===== config.mk =====
export PLATFORM = asap7
export DESIGN_NAME = ex_stage_md
export DESIGN_NICKNAME = d
export VERILOG_FILES = /design/src/rtl/ex_pkg.sv /design/src/rtl/ex_stage_md_alu.sv /design/src/rtl/ex_stage_md_md_unit.sv /design/src/rtl/ex_stage_md.sv
export SDC_FILE = /design/constraint.sdc
export NUM_CORES = 2
export LEC_CHECK = 0
export BUFFER_PORTS_ARGS = -buffer_cell BUFx3_ASAP7_75t_R
export CAP_MARGIN = 20
export CORE_MARGIN = 1.2
export CORE_UTILIZATION = 40
export CORNER = BC
export CTS_CLUSTER_DIAMETER = 5
export DETAILED_ROUTE_END_ITERATION = 16
export HOLD_SLACK_MARGIN = 2.0
export PLACE_DENSITY_LB_ADDON = 0.25
export SETUP_SLACK_MARGIN = 30.0
export SLEW_MARGIN = 40
export SYNTH_ARGS = -nofsm -noshare
export SYNTH_HDL_FRONTEND = slang
export SYNTH_SLANG_ARGS = --single-unit

===== constraint.sdc =====
# times in ps, capacitances in fF
create_clock -name clk -period 740 [get_ports clk]
set_input_delay 37 -clock clk [delete_from_list [all_inputs] [get_ports clk]]
set_output_delay 37 -clock clk [all_outputs]
set_load 2 [all_outputs]

===== src/rtl/ex_pkg.sv =====
// Shared encodings for the execute stage: ALU op codes, multiply/divide ops,
// move-from selects, forwarding selects and the multiply/divide FSM states.
package ex_pkg;

    localparam logic [4:0] ALU_ADD  = 5'd0;
    localparam logic [4:0] ALU_SUB  = 5'd1;
    localparam logic [4:0] ALU_AND  = 5'd2;
    localparam logic [4:0] ALU_OR   = 5'd3;
    localparam logic [4:0] ALU_XOR  = 5'd4;
    localparam logic [4:0] ALU_NOR  = 5'd5;
    localparam logic [4:0] ALU_SLT  = 5'd6;
    localparam logic [4:0] ALU_SLTU = 5'd7;
    localparam logic [4:0] ALU_SLL  = 5'd8;
    localparam logic [4:0] ALU_SRL  = 5'd9;
    localparam logic [4:0] ALU_SRA  = 5'd10;
    localparam logic [4:0] ALU_LUI  = 5'd11;

    localparam logic [1:0] MD_MULT  = 2'b00;
    localparam logic [1:0] MD_MULTU = 2'b01;
    localparam logic [1:0] MD_DIV   = 2'b10;
    localparam logic [1:0] MD_DIVU  = 2'b11;

    localparam logic [1:0] MF_NONE  = 2'b00;
    localparam logic [1:0] MF_HI    = 2'b01;
    localparam logic [1:0] MF_LO    = 2'b10;

    localparam logic [1:0] FWD_REG  = 2'b00;
    localparam logic [1:0] FWD_WB   = 2'b01;
    localparam logic [1:0] FWD_MEM  = 2'b10;
    localparam logic [1:0] FWD_DMEM = 2'b11;

    typedef enum logic [1:0] {
        MD_IDLE = 2'd0,
        MD_RUN  = 2'd1,
        MD_FIX  = 2'd2
    } mdState_t;

endpackage


===== src/rtl/ex_stage_md_alu.sv =====
// Combinational integer ALU; zero latency, no flow control.
// Shifts take the amount from a and the value from b.
module alu #(
    parameter int DW = 32
) (
    input  logic [DW-1:0] a,
    input  logic [DW-1:0] b,
    input  logic [4:0]    op,
    output logic [DW-1:0] y
);
    import ex_pkg::*;

    localparam int SW = $clog2(DW);

    always_comb begin
        y = '0;
        case (op)
            ALU_ADD:  y = a + b;
            ALU_SUB:  y = a - b;
            ALU_AND:  y = a & b;
            ALU_OR:   y = a | b;
            ALU_XOR:  y = a ^ b;
            ALU_NOR:  y = ~(a | b);
            ALU_SLT:  y = {{(DW-1){1'b0}}, $signed(a) < $signed(b)};
            ALU_SLTU: y = {{(DW-1){1'b0}}, a < b};
            ALU_SLL:  y = b << a[SW-1:0];
            ALU_SRL:  y = b >> a[SW-1:0];
            ALU_SRA:  y = $unsigned($signed(b) >>> a[SW-1:0]);
            ALU_LUI:  y = b << (DW / 2);
            default:  y = '0;
        endcase
    end

endmodule


===== src/rtl/ex_stage_md_md_unit.sv =====
// Iterative radix-2 multiply/divide with HI/LO; result lands DW+1 edges after start.
// No backpressure: start/hiloWr are ignored while busy, the hazard unit must stall.
module md_unit #(
    parameter int DW = 32
) (
    input  logic          clk,
    input  logic          rst_n,
    input  logic          start,
    input  logic [1:0]    op,
    input  logic [DW-1:0] opA,
    input  logic [DW-1:0] opB,
    input  logic [1:0]    hiloWr,
    output logic [DW-1:0] hi,
    output logic [DW-1:0] lo,
    output logic          busy,
    output logic          done,
    output logic          dz
);
    import ex_pkg::*;

    localparam int CW = $clog2(DW);

    mdState_t      state, stateNext;
    logic [CW-1:0] cnt;
    logic          isDiv, negA, negB;
    logic [DW-1:0] magA, magB, accHi, accLo;
    logic          inNegA, inNegB;
    logic [DW-1:0] absA, absB;

    // Signed ops work on magnitudes; the sign is restored in FIX.
    assign inNegA = ~op[0] & opA[DW-1];
    assign inNegB = ~op[0] & opB[DW-1];
    assign absA   = inNegA ? -opA : opA;
    assign absB   = inNegB ? -opB : opB;
    assign busy   = (state != MD_IDLE);

    always_ff @(posedge clk or negedge rst_n) begin
        if (!rst_n) state <= MD_IDLE;
        else        state <= stateNext;
    end

    always_comb begin
        stateNext = state;
        case (state)
            MD_IDLE: if (start) stateNext = MD_RUN;
            MD_RUN:  if (cnt == '0) stateNext = MD_FIX;
            MD_FIX:  stateNext = MD_IDLE;
            default: stateNext = MD_IDLE;
        endcase
    end

    logic [DW:0]     mulSum, divShift;
    logic [DW-1:0]   divDiff;
    logic            divGe;
    logic [2*DW-1:0] prodFix;
    logic [DW-1:0]   hiFix, loFix;

    always_comb begin
        mulSum   = {1'b0, accHi} + (accLo[0] ? {1'b0, magA} : '0);
        divShift = {accHi, accLo[DW-1]};
        divGe    = (divShift >= {1'b0, magB});
        divDiff  = divShift[DW-1:0] - magB;
        prodFix  = (negA ^ negB) ? -{accHi, accLo} : {accHi, accLo};
        hiFix    = '0;
        loFix    = '0;
        if (!isDiv) begin
            {hiFix, loFix} = prodFix;
        end else if (magB == '0) begin
            hiFix = negA ? -magA : magA;
            loFix = '1;
        end else begin
            hiFix = negA ? -accHi : accHi;
            loFix = (negA ^ negB) ? -accLo : accLo;
        end
    end

    always_ff @(posedge clk or negedge rst_n) begin
        if (!rst_n) begin
            cnt   <= '0;
            isDiv <= 1'b0;
            negA  <= 1'b0;
            negB  <= 1'b0;
            magA  <= '0;
            magB  <= '0;
            accHi <= '0;
            accLo <= '0;
            hi    <= '0;
            lo    <= '0;
            done  <= 1'b0;
            dz    <= 1'b0;
        end else begin
            done <= 1'b0;
            dz   <= 1'b0;
            case (state)
                MD_IDLE: begin
                    if (start) begin
                        isDiv <= op[1];
                        negA  <= inNegA;
                        negB  <= inNegB;
                        magA  <= absA;
                        magB  <= absB;
                        accHi <= '0;
                        accLo <= op[1] ? absA : absB;
                        cnt   <= CW'(DW - 1);
                    end else begin
                        if (hiloWr[1]) hi <= opA;
                        if (hiloWr[0]) lo <= opA;
                    end
                end
                MD_RUN: begin
                    cnt <= cnt - 1'b1;
                    // Divide shifts the dividend into the remainder; multiply shifts the product right.
                    if (isDiv) begin
                        accHi <= divGe ? divDiff : divShift[DW-1:0];
                        accLo <= {accLo[DW-2:0], divGe};
                    end else begin
                        {accHi, accLo} <= {mulSum, accLo[DW-1:1]};
                    end
                end
                MD_FIX: begin
                    hi   <= hiFix;
                    lo   <= loFix;
                    done <= 1'b1;
                    dz   <= isDiv & (magB == '0);
                end
                default: ;
            endcase
        end
    end

endmodule


===== src/rtl/ex_stage_md.sv =====
// Execute stage: forwarding muxes, ALU and multiply/divide unit; ALU path is combinational.
// Requests an upstream stall when an MD/MF/MT op meets a busy multiply/divide unit.
module ex_stage_md #(
    parameter int DW = 32,
    parameter int AW = 5
) (
    input  logic          clk,
    input  logic          rst_n,
    input  logic [DW-1:0] rs_data,
    input  logic [DW-1:0] rt_data,
    input  logic [DW-1:0] sign_imm,
    input  logic [4:0]    shamt,
    input  logic [AW-1:0] rt_addr,
    input  logic [AW-1:0] rd_addr,
    input  logic          alu_src_a,
    input  logic          alu_src_b,
    input  logic [4:0]    alu_op,
    input  logic          reg_dst,
    input  logic [1:0]    fwd_a,
    input  logic [1:0]    fwd_b,
    input  logic [DW-1:0] alu_res_m,
    input  logic [DW-1:0] wb_data_w,
    input  logic [DW-1:0] dmem_data_m,
    input  logic          md_start,
    input  logic [1:0]    md_op,
    input  logic [1:0]    mf_sel,
    input  logic [1:0]    hilo_wr,
    output logic          zero,
    output logic [DW-1:0] ex_res,
    output logic [AW-1:0] wr_addr,
    output logic [DW-1:0] store_data,
    output logic          md_busy,
    output logic          stall_req,
    output logic          md_done,
    output logic          md_dz
);
    import ex_pkg::*;

    logic [DW-1:0] fwdA, fwdB, aluA, aluB, aluOut, hi, lo, exResRaw;
    logic          mdBusy;

    always_comb begin
        fwdA = rs_data;
        fwdB = rt_data;
        case (fwd_a)
            FWD_WB:   fwdA = wb_data_w;
            FWD_MEM:  fwdA = alu_res_m;
            FWD_DMEM: fwdA = dmem_data_m;
            default:  fwdA = rs_data;
        endcase
        case (fwd_b)
            FWD_WB:   fwdB = wb_data_w;
            FWD_MEM:  fwdB = alu_res_m;
            FWD_DMEM: fwdB = dmem_data_m;
            default:  fwdB = rt_data;
        endcase
    end

    assign aluA = alu_src_a ? {{(DW-5){1'b0}}, shamt} : fwdA;
    assign aluB = alu_src_b ? sign_imm : fwdB;

    alu #(.DW(DW)) uAlu (
        .a  (aluA),
        .b  (aluB),
        .op (alu_op),
        .y  (aluOut)
    );

    md_unit #(.DW(DW)) uMd (
        .clk    (clk),
        .rst_n  (rst_n),
        .start  (md_start),
        .op     (md_op),
        .opA    (fwdA),
        .opB    (fwdB),
        .hiloWr (hilo_wr),
        .hi     (hi),
        .lo     (lo),
        .busy   (mdBusy),
        .done   (md_done),
        .dz     (md_dz)
    );

    always_comb begin
        exResRaw = aluOut;
        if (mf_sel == MF_HI)      exResRaw = hi;
        else if (mf_sel == MF_LO) exResRaw = lo;
    end

    // Combinational outputs are forced quiet while reset is held.
    assign ex_res     = rst_n ? exResRaw : '0;
    assign store_data = rst_n ? fwdB : '0;
    assign wr_addr    = rst_n ? (reg_dst ? rd_addr : rt_addr) : '0;
    assign zero       = rst_n & (aluOut == '0);
    assign md_busy    = mdBusy;
    assign stall_req  = mdBusy & (md_start | (mf_sel == MF_HI) | (mf_sel == MF_LO) | (hilo_wr != 2'b00));

endmodule

==> flow_summary.toml <==
[status]
status = "completed"

[layout]
nets = 5112
final_common_cell = "AO21x1"
drive_above_1_share_pct = 43.8
fillers = 7127
final_area_um2 = 578
synthToLayoutAreaGrowth_pct = 7.59
layout_common_cells = "441 x AO21x1, 368 x AND2x2, 357 x NAND2x1, 340 x BUFx3, 306 x XNOR2x2"
n_antenna_cell = 0

[pwr]
seqPwrFrac_pct = 17.1
p_sw_share_pct = 41.0
p_clk_share_pct = 11.9
internal-power_uw = 4020
peakVddDrop_uv = 4550
leakagePower_uw = 0.380
powerDensity_nw_per_um2 = 11800
combPwrFrac_pct = 71.0
switching_power_uw = 2800

[sta]
final_max_slew_viol_count = 0
layout_setup_ws_ps = 90.5
period_needed_ps = 650
finalHoldViolations = 0
worst_pin_slew_ps = 196
finalCritPeriodShare_pct = 87.8
setup-tns-final_ps = 0
maxClockFrequency_mhz = 1540
rsz0062_at_grt = "no"
setup_viol = 0
finalClockSkew_ps = 9.49
relSlewSlack_pct = 38.6

[logic_synthesis]
ys_seq_area_share_pct = 14.4
synthCells = 4649
synth.distinct_cells = 51
yosysWarnings = 1
ys_async_sr_fraction_pct = 100
synth_area_um2 = 537
ys_seq_elements = 204
synth_flop_cell = "DFFASRHQNx1"
syn_area_per_cell_um2 = 0.116

[worst_hold_path]
hold_start = "hilo_wr[1]"
hold_path.class = "primary input to flip-flop"
hold_end = "uMd.hi[29]$_DFFE_PN0P_"
hold_depth = 4

[grt]
grt_pass1_wl_um = 29600
grt_max_degree = 68
grt_pass1_vias = 41400
grt_usage_pct = 16.3
gr-total-overflow = 0

[floorplan]
die-height_um = 39.0
row_count = 135
start_util_pct = 40.3
die_w_um = 39.0
dieArea_um2 = 1520
ios = 302
fp.coreArea_um2 = 1330

[worst_setup_path]
required_ps = 703
worstPathCellList = "BUFx3 > NOR2x2 > OA211x2 > AO221x1 > BUFx3 > NAND2x2 > OA33x2 > OA31x2 > AO211x2 > AND4x1 > AND4x1 > AND4x1 > AND5x1 > AND4x1 > AND4x1 > AND4x1 > BUFx3"
crit_type = "primary input to output port"
r2r_cells = 16
worstSetupEndpointType = "output port"
crit_family = "simple AND/OR/NAND/NOR gates"
worst_setup_path_start_kind = "primary input"
critPathArrivalTime_ps = 613
ff2ff_setup_slack_ps = 206
r2r_end = "uMd.accHi[24]$_DFFE_PN0P_"
slowest_delay_ps = 57
crit_top_cell = "AND4x1"
crit_path_top_delay_cell = "NAND2x2"
path_max_fanout = 43
timing.critical_path.buf_inv = 3
timing.rr.start = "uMd.accHi[0]$_DFFE_PN0P_"

[routing]
wl_um = 21900
drtPass1Iterations = 8
drt-initial-drc-count = 1535
wl_per_cell_um = 4.17
viasPerCell = 9.81
drcViolationCount = 0
postRouteAntennaNets = 0
vias = 51400

[clock_tree]
post-cts-setup-buffer-count = 0
cts_buffers = 38
cts_max_level = 2
clock_latency_ps = 73
clk_path_buf_depth = 3
root_buffer = "BUFx8"
cts.sinks = 204
cts_tree = "done"
clkSlewWorstSetupHoldPaths_ps = 10

[placed_design]
gp_congestion = 0.708
dp_hpwl_um = 17500
port_buffers = 301
place_area_um2 = 559
dp_slack_ps = 117

[run]
drv_cap = 0
[cell usage after synthesis, types with 7 or more instances]
| cell type | number | area share [%] |
|---|---|---|
| OA31x2 | 13 | 0.53 |
| AO21x1 | 441 | 7.2 |
| NAND2x1 | 357 | 5.8 |
| OAI22x1 | 22 | 0.60 |
| DFFASRHQNx1 | 204 | 14 |
| MAJx2 | 99 | 2.4 |
| BUFx2 | 354 | 4.8 |
| AOI22x1 | 12 | 0.33 |
| OA22x2 | 45 | 1.2 |
| AO22x1 | 26 | 0.64 |
| AO32x1 | 60 | 1.3 |
| AO31x2 | 9 | 0.39 |
| XNOR2x2 | 306 | 9.1 |
| AO33x2 | 24 | 0.65 |
| AO222x2 | 20 | 0.65 |
| OA21x2 | 284 | 5.4 |
| OA211x2 | 239 | 5.2 |
| AOI211x1 | 19 | 0.62 |
| AO221x1 | 111 | 3.0 |
| OAI21x1 | 72 | 1.6 |
| AND5x1 | 27 | 0.59 |
| OR2x2 | 172 | 2.8 |
| BUFx6f | 8 | 0.22 |
| AND4x1 | 91 | 1.7 |
| AOI221x1 | 44 | 1.7 |
| OA222x2 | 18 | 0.59 |
| OA33x2 | 15 | 0.41 |
| AND3x1 | 200 | 3.3 |
| OA221x2 | 7 | 0.30 |
| OR4x1 | 34 | 0.65 |
| XOR2x2 | 60 | 1.8 |
| AND2x2 | 368 | 6.0 |
| NOR2x1 | 254 | 4.1 |
| OR3x1 | 178 | 2.9 |
| AO211x2 | 19 | 0.83 |
| INVx1 | 246 | 2.0 |
| BUFx3 | 16 | 0.26 |
| AOI21x1 | 134 | 2.9 |
[repair_timing]
action | 4_1_cts | 5_1_grt
gates resized for setup | 0 | 0
hold buffers | 4 | 0
hold endpoints to repair | 43 | 0
[power groups by stage]
stage	clock [uW]	combinational, uW	sequential, uW
global route	833	4970	1180
floorplan	0	4430	917
detailed placement	0	4760	1160
global placement	0	4730	1160
finish	813	4830	1170
CTS	813	4770	1160
[worst register-to-register path, stage delays in order, from the launching register on]
cell and delay (ps):
DFFASRHQNx1 74, FAx1 36, INVx1 15, FAx1 26, MAJx2 25, AO21x1 17
AND3x1 26, AO221x1 24, AND3x1 31, OAI21x1 20, AND3x1 24, OAI21x1 21
AO21x1 67, BUFx3 40, AND2x2 22, XNOR2x2 24, AO222x2 30
[kinds of logic after synthesis]
family,share of synthesized area [%]
AND/OR/NAND/NOR,28.4
other,0.00814
flip-flops,14.4
buffers and inverters,7.59
XOR/XNOR,11.0
adder cells (fa/ha/maj),2.65
AO/OA/AOI/OAI,36.0
[metal layers]
metal	vias to the layer above	wire length, um	global-route usage, %
M1	17100	-	-
M2	28100	7180	36.5
M3	5544	9780	30.9
M4	600	3960	8.55
M5	31	932	4.10
M6	4	19	0
M7	-	21	0.0980
[registers in the layout, summed over array words and instances, names as in the netlist]
signal and count:
uMd.accHi 32, uMd.accLo 32, uMd.cnt 5, uMd.done 1
uMd.dz 1, uMd.hi 32, uMd.isDiv 1, uMd.lo 32
uMd.magA 32, uMd.magB 32, uMd.negA 1, uMd.negB 1
uMd.state 2
[how the worst max path moves through the flow]
| stage | from | endpoint | slack [ps] | depth (start not counted) |
|---|---|---|---|---|
| 2_1_floorplan | uMd.accLo[0]$_DFFE_PN0P_ | uMd.accHi[30]$_DFFE_PN0P_ | 142 | 24 |
| 6_report | fwd_a[0] | zero | 90 | 17 |
| 5_1_grt | fwd_a[0] | zero | 101 | 20 |
| 4_1_cts | fwd_a[0] | zero | 118 | 20 |
| 3_5_place_dp | fwd_a[0] | zero | 117 | 20 |
| 3_3_place_gp | fwd_a[0] | zero | 119 | 20 |
[area by class of cell]
class / count / area, um2 / share of cell area, %
Multi-Input combinational cell: 3807 / 419 / 72.5
Sequential cell: 204 / 77.3 / 13.4
Timing Repair Buffer: 371 / 34.9 / 6.05
Clock buffer: 51 / 13.8 / 2.38
Inverter: 252 / 11.2 / 1.93
Tap cell: 338 / 9.86 / 1.71
Tie cell: 204 / 8.92 / 1.54
Clock inverter: 17 / 2.90 / 0.502
[metrics by stage]
step                      hold WS, ps  util, %  power (uW)  cells
final                            8.79     43.4        6810   5244
after global routing             4.26     43.4        6980   5244
after CTS                        4.61     43.2        6740   5233
after detailed placement         37.9     41.9        5920   5161
after global placement           37.7     41.8        5890   5156
after floorplan                  20.1        -        5340   4852
(Power assumes the default switching activity.)
